===== src/rtl/debounce_channel.sv =====
// Single-channel input conditioner: 2-flop synchroniser, tick-driven stability
// counter, debounced level, one-cycle edge pulses and a sticky event flag.
module debounce_channel #(
    parameter int unsigned STABLE_TICKS = 5,
    parameter logic        RESET_LEVEL  = 1'b1
) (
    input  logic clk_i,
    input  logic rst_ni,
    input  logic pad_i,
    input  logic tick_i,
    input  logic event_clr_i,
    output logic level_o,
    output logic rise_o,
    output logic fall_o,
    output logic event_o
);

    localparam int unsigned     CntW    = $clog2(STABLE_TICKS + 1);
    localparam logic [CntW-1:0] CntLast = CntW'(STABLE_TICKS - 1);

    logic            sync_meta_q, sync_meta_d;
    logic            sync_q, sync_d;
    logic [CntW-1:0] cnt_q, cnt_d;
    logic            level_q, level_d;
    logic            rise_q, rise_d;
    logic            fall_q, fall_d;
    logic            event_q, event_d;

    // Next-state: synchroniser shift, stability count on ticks, sticky event
    always_comb begin
        sync_meta_d = pad_i;
        sync_d      = sync_meta_q;
        cnt_d       = cnt_q;
        level_d     = level_q;
        rise_d      = 1'b0;
        fall_d      = 1'b0;
        // A pulse visible this cycle sets the flag even if a clear arrives with it
        event_d     = (event_q & ~event_clr_i) | rise_q | fall_q;
        if (tick_i) begin
            if (sync_q == level_q) begin
                cnt_d = '0;
            end else if (cnt_q == CntLast) begin
                level_d = sync_q;
                cnt_d   = '0;
                rise_d  = sync_q;
                fall_d  = ~sync_q;
            end else begin
                cnt_d = cnt_q + CntW'(1);
            end
        end
    end

    // State registers; reset leaves level at the idle pad value so no edge is seen
    always_ff @(posedge clk_i or negedge rst_ni) begin
        if (!rst_ni) begin
            sync_meta_q <= RESET_LEVEL;
            sync_q      <= RESET_LEVEL;
            cnt_q       <= '0;
            level_q     <= RESET_LEVEL;
            rise_q      <= 1'b0;
            fall_q      <= 1'b0;
            event_q     <= 1'b0;
        end else begin
            sync_meta_q <= sync_meta_d;
            sync_q      <= sync_d;
            cnt_q       <= cnt_d;
            level_q     <= level_d;
            rise_q      <= rise_d;
            fall_q      <= fall_d;
            event_q     <= event_d;
        end
    end

    assign level_o = level_q;
    assign rise_o  = rise_q;
    assign fall_o  = fall_q;
    assign event_o = event_q;

endmodule


===== src/rtl/gpio_key_debounce.sv =====
// GPIO key conditioner: shared sample-tick prescaler feeding WIDTH independent
// debounce channels, plus the masked interrupt reduction.
module gpio_key_debounce #(
    parameter int unsigned     WIDTH        = 8,
    parameter int unsigned     TICK_DIV     = 24000,
    parameter int unsigned     STABLE_TICKS = 5,
    parameter logic [WIDTH-1:0] RESET_LEVEL = {WIDTH{1'b1}}
) (
    input  logic             clock,
    input  logic             reset_n,
    input  logic [WIDTH-1:0] pad_i,
    input  logic [WIDTH-1:0] event_clr_i,
    input  logic [WIDTH-1:0] irq_mask_i,
    output logic [WIDTH-1:0] level_o,
    output logic [WIDTH-1:0] rise_o,
    output logic [WIDTH-1:0] fall_o,
    output logic [WIDTH-1:0] event_o,
    output logic             irq_o,
    output logic             tick_o
);

    localparam int unsigned    PcW    = $clog2(TICK_DIV);
    localparam logic [PcW-1:0] PcLast = PcW'(TICK_DIV - 1);

    logic [PcW-1:0] pc_q, pc_d;

    // Prescaler wraps at TICK_DIV-1; the terminal count is the sample tick
    always_comb begin
        tick_o = (pc_q == PcLast);
        pc_d   = tick_o ? '0 : pc_q + PcW'(1);
    end

    // Prescaler register
    always_ff @(posedge clock or negedge reset_n) begin
        if (!reset_n) begin
            pc_q <= '0;
        end else begin
            pc_q <= pc_d;
        end
    end

    for (genvar i = 0; i < WIDTH; i++) begin : g_chan
        debounce_channel #(
            .STABLE_TICKS (STABLE_TICKS),
            .RESET_LEVEL  (RESET_LEVEL[i])
        ) u_chan (
            .clk_i       (clock),
            .rst_ni      (reset_n),
            .pad_i       (pad_i[i]),
            .tick_i      (tick_o),
            .event_clr_i (event_clr_i[i]),
            .level_o     (level_o[i]),
            .rise_o      (rise_o[i]),
            .fall_o      (fall_o[i]),
            .event_o     (event_o[i])
        );
    end

    // Interrupt is decoded straight from the event flags
    always_comb begin
        irq_o = |(event_o & irq_mask_i);
    end

endmodule


===== config.mk =====
export PLATFORM = ihp-sg13g2
export DESIGN_NAME = gpio_key_debounce
export DESIGN_NICKNAME = d
export VERILOG_FILES = /design/src/rtl/debounce_channel.sv /design/src/rtl/gpio_key_debounce.sv
export SDC_FILE = /design/constraint.sdc
export NUM_CORES = 1
export LEC_CHECK = 0
export BUFFER_PORTS_ARGS = -buffer_cell sg13g2_buf_2
export CORE_ASPECT_RATIO = 0.75
export CORE_MARGIN = 20
export CORE_UTILIZATION = 60
export CTS_BUF_LIST = sg13g2_buf_8 sg13g2_buf_16
export DETAILED_ROUTE_END_ITERATION = 8
export PLACE_DENSITY = 0.86
export SLEW_MARGIN = 25
export SYNTH_ARGS = -nofsm -noshare
export SYNTH_HDL_FRONTEND = slang
export SYNTH_SLANG_ARGS = --single-unit

===== constraint.sdc =====
create_clock -name clock -period 3.7 [get_ports clock]
set_clock_uncertainty 0.1 [all_clocks]
set_input_delay 0.37 -clock clock [delete_from_list [all_inputs] [get_ports clock]]
set_output_delay 0.37 -clock clock [all_outputs]
set_load 0.03 [all_outputs]

==> results of run 1 <==
cell usage in the layout (no fill, tap or decap), types with 10 or more instances in the layout:
cell type	count
o21ai_1	38
dfrbpq_1	87
buf_16	16
nand3_1	28
nand4_1	11
nor4_1	15
inv_1	55
nand2_1	12
buf_2	59
nor3_1	20
buf_1	28
mux2_1	10
nor2_1	25
xnor2_1	21
cell type report:
class / instances / share of cell area [%]
Sequential cell: 87 / 50.2
Multi-Input combinational cell: 228 / 28.7
Clock buffer: 17 / 8.82
Timing Repair Buffer: 87 / 8.69
Inverter: 47 / 3.03
Clock inverter: 9 / 0.577
cells by family (layout without fill, tap and decap cells):
logic type             count (synthesis)  count (layout)  share of synthesized area, %
AND/OR/NAND/NOR                      146             146                          20.0
buffers and inverters                 93             160                          8.48
flip-flops                            87              87                          58.2
AO/OA/AOI/OAI                         50              50                          6.44
XOR/XNOR                              22              22                          4.36
multiplexers                          10              10                          2.48
worst reg2reg max path, delay by kind of cell (launching register included):
family        cells  stage delay [ns]
buf+inv           2             0.42
flops             1             0.20
mux               1             0.20
simple gates      3             0.64
power by group:
group	total [mW]	internal, mW	switching, mW
logic	0.0295	0.0114	0.0181
registers	1.27	1.27	0.00333
clock network	0.943	0.653	0.289
how the worst max path moves through the flow:
| stage | startpoint | end | slack, ns | cells past startpoint |
|---|---|---|---|---|
| detailed placement | pc_q[10]$_DFF_PN0_ | g_chan[7].u_chan.level_o$_DFFE_PN1P_ | 2.04 | 6 |
| global placement | reset_n | g_chan[1].u_chan.rise_o$_DFF_PN0_ | 2.08 | 5 |
| floorplan | pc_q[10]$_DFF_PN0_ | tick_o | 2.34 | 6 |
| finish | pc_q[1]$_DFF_PN0_ | tick_o | 1.94 | 5 |
| CTS | pc_q[1]$_DFF_PN0_ | tick_o | 1.91 | 5 |
| global route | pc_q[0]$_DFF_PN0_ | tick_o | 1.83 | 5 |
metrics by stage:
step | worst slack (ns) | cell area, um2
final | 1.94 | 8490
after global routing | 1.83 | 8490
after CTS | 1.91 | 8490
after detailed placement | 2.04 | 7690
after global placement | 2.08 | 7690
after floorplan | 2.34 | 7320
state kept, by name, indices dropped and copies added (netlist names):
register / cells
g_chan.u_chan.cnt_q: 24
pc_q: 15
g_chan.u_chan.event_o: 8
g_chan.u_chan.fall_o: 8
g_chan.u_chan.level_o: 8
g_chan.u_chan.rise_o: 8
g_chan.u_chan.sync_d: 8
g_chan.u_chan.sync_q: 8
layer usage:
metal,global-route usage [%],vias to the layer above
Metal1,-,1560
Metal5,0,-
Metal3,11.9,114
Metal4,0.354,0
Metal2,18.7,1395
==> flow_metrics.py, run 1 <==
metrics = {
    "global_routing": {
        "grt_overflow_total": 0,
        "grt_max_degree": 17,
        "grt_pass1_vias": 3048,
        "grt_pass1_wl_um": 19300,
        "antenna_found_initial": 0,
        "grt_usage_pct": 7.48,
    },
    "detailed_routing": {
        "vias_per_cell": 6.46,
        "via_count": 3069,
        "first_iter_violations": 194,
        "ant_nets": 0,
        "routedWlPerCell_um": 25.5,
        "wirelength_um": 12100,
        "dr.pass1.iters": 4,
        "wl_metal3_um": 5500,
        "topRoutingLayerUsed": "Metal4",
        "route.metal4.wl_um": 602,
        "metal2_length_um": 6030,
        "drc_errors": 0,
    },
    "worst_setup_path": {
        "path_class": "register to output pin",
        "r2r-start": "pc_q[10]$_DFF_PN0_",
        "crit_family": "simple AND/OR/NAND/NOR gates",
        "arrival_ns": 1.29,
        "reg2reg_depth": 6,
        "reg2reg_to": "g_chan[7].u_chan.level_o$_DFFE_PN1P_",
        "critPathLaunchType": "register",
        "cp.required_ns": 3.23,
        "crit_chain": "nand4_1, nor2_1, nand2_2, inv_2, buf_2",
        "crit_buf_inv": 2,
        "slowest_stage": "nand4_1",
        "end_kind": "output pin",
        "worstPathMaxFanout": 5,
        "reg2reg_slack_ns": 2.01,
        "critPathMaxStageDelay_ns": 0.28,
    },
    "clock_network": {
        "clockBufferDepth": 2,
        "post-cts-setup-buffers": 0,
        "worstSkewPairLatency_ns": 0.29,
        "cts-root-buf": "buf_8",
        "htreeDepth": 4,
        "cts.sinks": 87,
        "ctsHoldBuffers": 0,
        "postCtsResizedCells": 0,
        "clk_pin_slew_ns": 0.03,
        "cts_tree": "built",
        "cts-buffers-inserted": 17,
    },
    "pwr": {
        "leakage_nw": 251,
        "powerDensity_nw_per_um2": 264,
        "ir_drop_mv": 2.82,
        "total_power_mw": 2.25,
    },
    "layout": {
        "layout.cells.non_filler": 475,
        "ff_latch_area_um2": 4260,
        "fill_cells": 484,
        "multi_input_area_um2": 2440,
        "final_util_pct": 73.6,
        "nNetsFinal": 494,
        "drive_gt1_share_pct": 18.1,
        "num_antenna_cells": 0,
        "area_delta_synth_final_pct": 16.0,
    },
    "placed_design": {
        "port_buffers": 59,
        "hpwl_um": 9230,
        "gp_congestion": 0.534,
        "dpl.cell_count": 449,
    },
    "logic_synthesis": {
        "synthCells": 408,
        "synth_most_common_cell": "dfrbpq_1",
        "synth_cell_type_count": 28,
        "synth.net_count": 434,
        "synthTopCellsByArea": "dfrbpq_1, o21ai_1, xnor2_1",
        "ys.flop_type": "dfrbpq_1",
        "synth_warnings": 1,
        "ys_seq_area_share_pct": 58.2,
        "syn_area_per_cell_um2": 17.9,
        "netlist.area_leader.share_pct": 58.2,
        "synth_common_cells": "dfrbpq_1, inv_1, buf_1, o21ai_1, nand3_1",
        "syn-cell-area_um2": 7320,
        "ys_ff_latch": 87,
        "synth_top_area_cell": "dfrbpq_1",
    },
    "run_status": {
        "status": "complete, but fails checks",
        "failed_checks": "max-fanout violations",
    },
    "floorplanning": {
        "coreArea_um2": 11500,
        "die_w_um": 168,
        "tap_cells": 0,
        "boundaryPins": 60,
        "die_area_um2": 22700,
        "rows": 24,
        "start_util_pct": 63.4,
        "die_y_um": 136,
    },
    "sta": {
        "worst_pin_slew_ns": 0.275,
        "timing.final.crit_share_pct": 47.5,
        "fin_setup_tns_ns": 0,
        "finalSetupViolCount": 0,
        "slew_violations": 0,
        "hold_violations": 0,
        "period_minus_slack_ns": 1.76,
        "drv_fanout": 1,
        "slew_headroom_pct": 89.0,
        "rsz0062_at_grt": "false",
        "whs_ns": 0.0804,
        "max_freq_mhz": 569,
    },
    "worst_hold_path": {
        "hold_depth": 2,
        "holdPathEnd": "g_chan[0].u_chan.sync_d$_DFF_PN1_",
        "hp-start": "pad_i[0]",
        "hp-class": "input port to register",
    },
    "job": {
        "cap_violations": 0,
    },
}
Power figures use the tool's default switching activity.
==> run 2: changes to the inputs <==
--- a/config.mk
+++ b/config.mk
@@ -8,10 +8,10 @@
 export BUFFER_PORTS_ARGS = -buffer_cell sg13g2_buf_2
 export CORE_ASPECT_RATIO = 0.75
 export CORE_MARGIN = 20
-export CORE_UTILIZATION = 60
+export CORE_UTILIZATION = 51
 export CTS_BUF_LIST = sg13g2_buf_8 sg13g2_buf_16
 export DETAILED_ROUTE_END_ITERATION = 8
-export PLACE_DENSITY = 0.86
+export PLACE_DENSITY = 0.77
 export SLEW_MARGIN = 25
 export SYNTH_ARGS = -nofsm -noshare
 export SYNTH_HDL_FRONTEND = slang
==> constraint.sdc (replaced) <==
create_clock -name clock -period 1.54 [get_ports clock]
set_clock_uncertainty 0.1 [all_clocks]
set_input_delay 0.154 -clock clock [delete_from_list [all_inputs] [get_ports clock]]
set_output_delay 0.154 -clock clock [all_outputs]
set_load 0.03 [all_outputs]
==> flow_metrics.py, run 2 (synthesis gave the netlist of run 1 again) <==
metrics = {
    "run_status": {
        "status": "complete, but fails checks",
        "failed_checks": "max-fanout violations",
    },
    "detailed_routing": {
        "wl_metal3_um": 5710,
        "dr.pass1.iters": 4,
        "vias_per_cell": 6.08,
        "wirelength_um": 12400,
        "metal2_length_um": 6440,
        "drc_errors": 0,
        "route.metal4.wl_um": 230,
        "via_count": 3063,
        "routedWlPerCell_um": 24.6,
        "first_iter_violations": 127,
        "ant_nets": 0,
    },
    "floorplanning": {
        "start_util_pct": 54.1,
        "tap_cells": 0,
        "die_area_um2": 25600,
        "rows": 26,
        "die_w_um": 178,
        "boundaryPins": 60,
        "coreArea_um2": 13500,
        "die_y_um": 144,
    },
    "sta": {
        "timing.final.crit_share_pct": 94.9,
        "whs_ns": 0.0920,
        "drv_fanout": 1,
        "slew_violations": 0,
        "slew_headroom_pct": 89.4,
        "period_minus_slack_ns": 1.46,
        "worst_slack_ns": 0.0784,
        "hold_violations": 0,
        "finalSetupViolCount": 0,
        "worst_pin_slew_ns": 0.265,
        "fin_setup_tns_ns": 0,
        "max_freq_mhz": 684,
        "rsz0062_at_grt": "true",
    },
    "clock_network": {
        "cts-root-buf": "buf_8",
        "htreeDepth": 4,
        "cts-buffers-inserted": 17,
        "clk_pin_slew_ns": 0.03,
        "cts.sinks": 87,
        "cts_tree": "built",
        "worstSkewPairLatency_ns": 0.30,
        "clockBufferDepth": 2,
    },
    "layout": {
        "layout_common_cells": "dfrbpq_1, buf_2, inv_1",
        "top_regs": "g_chan.u_chan.cnt_q: 24 flops, pc_q: 15 flops",
        "final_common_cell": "dfrbpq_1",
        "drive_gt1_share_pct": 18.8,
        "num_antenna_cells": 0,
        "layout.cells.non_filler": 504,
        "final_util_pct": 65.7,
        "regMostFlops": "g_chan.u_chan.cnt_q",
        "area_delta_synth_final_pct": 21.5,
        "nNetsFinal": 523,
        "fill_cells": 633,
        "post-route-cell-area_um2": 8890,
        "largest_reg_flops": 24,
    },
    "global_routing": {
        "grt_pass1_vias": 3114,
        "grt_max_degree": 17,
        "grt_pass1_wl_um": 19300,
        "grt_overflow_total": 0,
        "grt_usage_pct": 6.65,
        "antenna_found_initial": 0,
    },
    "placed_design": {
        "place_ws_ns": 0.149,
        "gp_congestion": 0.496,
        "port_buffers": 59,
        "hpwl_um": 9240,
        "dpl_cell_area_um2": 7770,
        "dpl.cell_count": 457,
    },
    "worst_hold_path": {
        "hp-start": "g_chan[1].u_chan.sync_d$_DFF_PN1_",
        "hp-class": "register to register",
    },
    "worst_setup_path": {
        "path_class": "register to register",
        "arrival_ns": 1.53,
        "cp-startpoint": "pc_q[0]$_DFF_PN0_",
        "r2r-start": "pc_q[0]$_DFF_PN0_",
        "crit_chain": "nand4_1, buf_1, or2_1, buf_4, nor4_2, mux2_1",
        "critPathLaunchType": "register",
        "worstPathMaxFanout": 8,
        "cp.required_ns": 1.61,
        "slowest_stage": "dfrbpq_1",
        "critPathMaxStageDelay_ns": 0.22,
        "end_kind": "register",
    },
    "pwr": {
        "powerDensity_nw_per_um2": 612,
        "total_power_mw": 5.44,
        "ir_drop_mv": 9.04,
        "leakage_nw": 357,
    },
    "job": {
        "cap_violations": 0,
    },
}
run 2: final cells by class:
class	instances	area, um2	share of cell area (%)
flip-flops and latches	87	4260	47.9
multi-input cells	228	2440	27.4
repair buffers	116	1130	12.7
clock buffers	17	749	8.43
inverters	47	261	2.94
clock inverters	9	49.0	0.551
run 2: metal layers:
metal	share of wire, %	track usage, %	vias to the layer above
Metal2	52	16.1	1386
Metal5	0	0	-
Metal1	-	-	1626
Metal3	46	11.1	51
Metal4	1.9	0.0365	0
run 2: where the power goes:
group          internal (mW)  total [mW]  switching, mW
combinational         0.0527       0.100         0.0476
sequential              3.05        3.06        0.00762
clock                   1.57        2.28          0.705
total                   4.68        5.44          0.760
run 2: repair_timing:
item	4_1_cts	5_1_grt
setup endpoints to repair	1	3
hold buffers	17	0
endpoints found under the hold margin	17	0
pin swaps	0	2
setup buffers	1	3
resized for setup	0	4
run 2: worst paths after layout:
path,cells past startpoint,to,slack [ns]
max reg2reg,6,g_chan[0].u_chan.level_o$_DFFE_PN1P_,0.08
max in group asynchronous,4,g_chan[1].u_chan.sync_d$_DFF_PN1_,0.56
max,6,g_chan[0].u_chan.level_o$_DFFE_PN1P_,0.08
min reg2reg,0,g_chan[1].u_chan.sync_q$_DFF_PN1_,0.09
min in group asynchronous,2,g_chan[0].u_chan.level_o$_DFFE_PN1P_,0.33
min,0,g_chan[1].u_chan.sync_q$_DFF_PN1_,0.09
run 2: worst max-delay path, delay by kind of cell (launching register included):
kind          cells  cell delay (ns)
mux               1             0.20
buf+inv           2             0.26
simple gates      3             0.55
flops             1             0.22
==> run 3: changes to the inputs <==
--- a/config.mk
+++ b/config.mk
@@ -8,10 +8,11 @@
 export BUFFER_PORTS_ARGS = -buffer_cell sg13g2_buf_2
 export CORE_ASPECT_RATIO = 0.75
 export CORE_MARGIN = 20
-export CORE_UTILIZATION = 51
+export CORE_UTILIZATION = 60
 export CTS_BUF_LIST = sg13g2_buf_8 sg13g2_buf_16
 export DETAILED_ROUTE_END_ITERATION = 8
-export PLACE_DENSITY = 0.77
+export PLACE_DENSITY = 0.86
+export REMOVE_ABC_BUFFERS = 1
 export SLEW_MARGIN = 25
 export SYNTH_ARGS = -nofsm -noshare
 export SYNTH_HDL_FRONTEND = slang
==> constraint.sdc (replaced) <==
create_clock -name clock -period 1.7 [get_ports clock]
set_clock_uncertainty 0.1 [all_clocks]
set_input_delay 0.17 -clock clock [delete_from_list [all_inputs] [get_ports clock]]
set_output_delay 0.17 -clock clock [all_outputs]
set_load 0.03 [all_outputs]
==> flow_metrics.py, run 3 (synthesis gave the netlist of run 1 again) <==
metrics = {
    "run_status": {
        "status": "complete, but fails checks",
        "failed_checks": "max-fanout violations",
    },
    "pwr": {
        "p_int_mw": 4.24,
        "clkPwrFrac_pct": 41.8,
        "p_sw_mw": 0.692,
        "sw_frac_of_total_pct": 14.0,
        "sequentialPowerShare_pct": 56.3,
        "total_power_mw": 4.93,
        "leakage_nw": 239,
        "ir_drop_mv": 7.19,
        "powerDensity_nw_per_um2": 556,
        "power_frac_comb_pct": 1.9,
    },
    "layout": {
        "regMostFlops": "g_chan.u_chan.cnt_q",
        "largest_reg_flops": 24,
        "drive_gt1_share_pct": 17.9,
        "post-route-cell-area_um2": 8870,
        "nNetsFinal": 523,
        "area_delta_synth_final_pct": 21.1,
        "top_regs": "g_chan.u_chan.cnt_q: 24 flops, pc_q: 15 flops",
        "layout.cells.non_filler": 504,
        "num_antenna_cells": 0,
        "fill_cells": 442,
        "layout_common_cells": "dfrbpq_1, buf_2, inv_1",
        "final_util_pct": 76.8,
        "final_common_cell": "dfrbpq_1",
    },
    "global_routing": {
        "grt_pass1_wl_um": 20300,
        "grt_max_degree": 17,
        "grt_usage_pct": 7.92,
        "grt_pass1_vias": 3155,
        "grt_overflow_total": 0,
        "antenna_found_initial": 0,
    },
    "detailed_routing": {
        "via_count": 3118,
        "wl_metal3_um": 5410,
        "drc_errors": 0,
        "first_iter_violations": 151,
        "route.metal4.wl_um": 634,
        "ant_nets": 0,
        "vias_per_cell": 6.19,
        "dr.pass1.iters": 4,
        "wirelength_um": 12800,
        "routedWlPerCell_um": 25.5,
        "metal2_length_um": 6800,
    },
    "worst_hold_path": {
        "hp-class": "register to register",
        "hold_depth": 0,
    },
    "worst_setup_path": {
        "reg2reg_depth": 5,
        "critPathMaxStageDelay_ns": 0.30,
        "arrival_ns": 1.30,
        "cp.required_ns": 1.43,
        "worst-path-stages": 5,
        "reg2reg_slack_ns": 0.20,
        "crit_family": "simple AND/OR/NAND/NOR gates",
        "crit_chain": "nor2_1, and4_2, nand2_2, inv_2, buf_2",
        "slowest_stage": "and4_2",
        "worstPathMaxFanout": 8,
        "end_kind": "output pin",
        "crit_buf_inv": 2,
        "critPathLaunchType": "register",
        "path_class": "register to output pin",
    },
    "sta": {
        "drv_fanout": 1,
        "worst_pin_slew_ns": 0.277,
        "max_freq_mhz": 638,
        "finalSetupViolCount": 0,
        "slew_headroom_pct": 89.0,
        "fin_setup_tns_ns": 0,
        "period_minus_slack_ns": 1.57,
        "whs_ns": 0.0918,
        "timing.final.crit_share_pct": 92.2,
        "worst_slack_ns": 0.133,
        "hold_violations": 0,
        "slew_violations": 0,
        "rsz0062_at_grt": "false",
    },
    "floorplanning": {
        "die_w_um": 168,
        "rows": 24,
        "boundaryPins": 60,
        "tap_cells": 0,
        "coreArea_um2": 11500,
        "start_util_pct": 63.4,
        "die_area_um2": 22700,
        "die_y_um": 136,
    },
    "clock_network": {
        "cts-buffers-inserted": 17,
        "clk_pin_slew_ns": 0.03,
        "cts_tree": "built",
        "post-cts-setup-buffers": 0,
        "clockBufferDepth": 2,
        "worstSkewPairLatency_ns": 0.29,
        "cts.sinks": 87,
        "htreeDepth": 4,
        "cts-root-buf": "buf_8",
    },
    "placed_design": {
        "dpl.cell_count": 461,
        "port_buffers": 59,
        "gp_congestion": 0.530,
        "hpwl_um": 9410,
        "place_ws_ns": 0.259,
        "dpl_cell_area_um2": 7790,
    },
    "job": {
        "cap_violations": 0,
    },
}
run 3: cell count changes in the layout (fill, tap and decap cells not counted):
| cell | previous run | this run |
|---|---|---|
| inv_2 | 0 | 1 |
| buf_2 | 65 | 61 |
| and4_1 | 1 | 0 |
| inv_4 | 1 | 0 |
| buf_4 | 2 | 0 |
| buf_1 | 32 | 38 |
| and4_2 | 0 | 1 |
run 3: final timing paths:
| check | end | start |
|---|---|---|
| min reg2reg | g_chan[0].u_chan.sync_q$_DFF_PN1_ | g_chan[0].u_chan.sync_d$_DFF_PN1_ |
| max | tick_o | pc_q[13]$_DFF_PN0_ |
| min | g_chan[0].u_chan.sync_q$_DFF_PN1_ | g_chan[0].u_chan.sync_d$_DFF_PN1_ |
| max reg2reg | g_chan[3].u_chan.level_o$_DFFE_PN1P_ | pc_q[11]$_DFF_PN0_ |
| min in group asynchronous | g_chan[1].u_chan.sync_d$_DFF_PN1_ | reset_n |
| max in group asynchronous | g_chan[4].u_chan.level_o$_DFFE_PN1P_ | reset_n |
run 3: timing repair:
item                                    4_1_cts  5_1_grt
endpoints found under the setup margin        0        1
hold buffers                                 16        1
endpoints found under the hold margin        16        2
gates resized for setup                       0        2
run 3: cell type report:
cell class / count / area (um2) / area share [%]
Clock inverter: 9 / 49.0 / 0.552
Clock buffer: 17 / 749 / 8.45
Multi-Input combinational cell: 228 / 2440 / 27.5
Sequential cell: 87 / 4260 / 48.1
Timing Repair Buffer: 116 / 1110 / 12.5
Inverter: 47 / 258 / 2.91
run 3: worst register-to-register path, delay by kind of cell (launching register included):
kind | cells | stage delay (ns)
and+or+nand+nor | 3 | 0.63
DFF | 1 | 0.23
buffers and inverters | 1 | 0.20
muxes | 1 | 0.21
run 3: power groups by stage:
stage | Sequential (mW) | Combinational, mW | Clock, mW
after floorplan | 2.80 | 0.0118 | 0
after global placement | 2.80 | 0.0658 | 0
after detailed placement | 2.80 | 0.0682 | 0
after CTS | 2.77 | 0.0913 | 2.08
after global routing | 2.77 | 0.101 | 2.17
final | 2.77 | 0.0929 | 2.06
run 3: metal layers:
layer | up-vias | part of all wire, % | GRT usage (%)
Metal3 | 108 | 42 | 12.1
Metal5 | - | 0 | 0
Metal2 | 1389 | 53 | 20.2
Metal1 | 1621 | - | -
Metal4 | 0 | 4.9 | 0.625
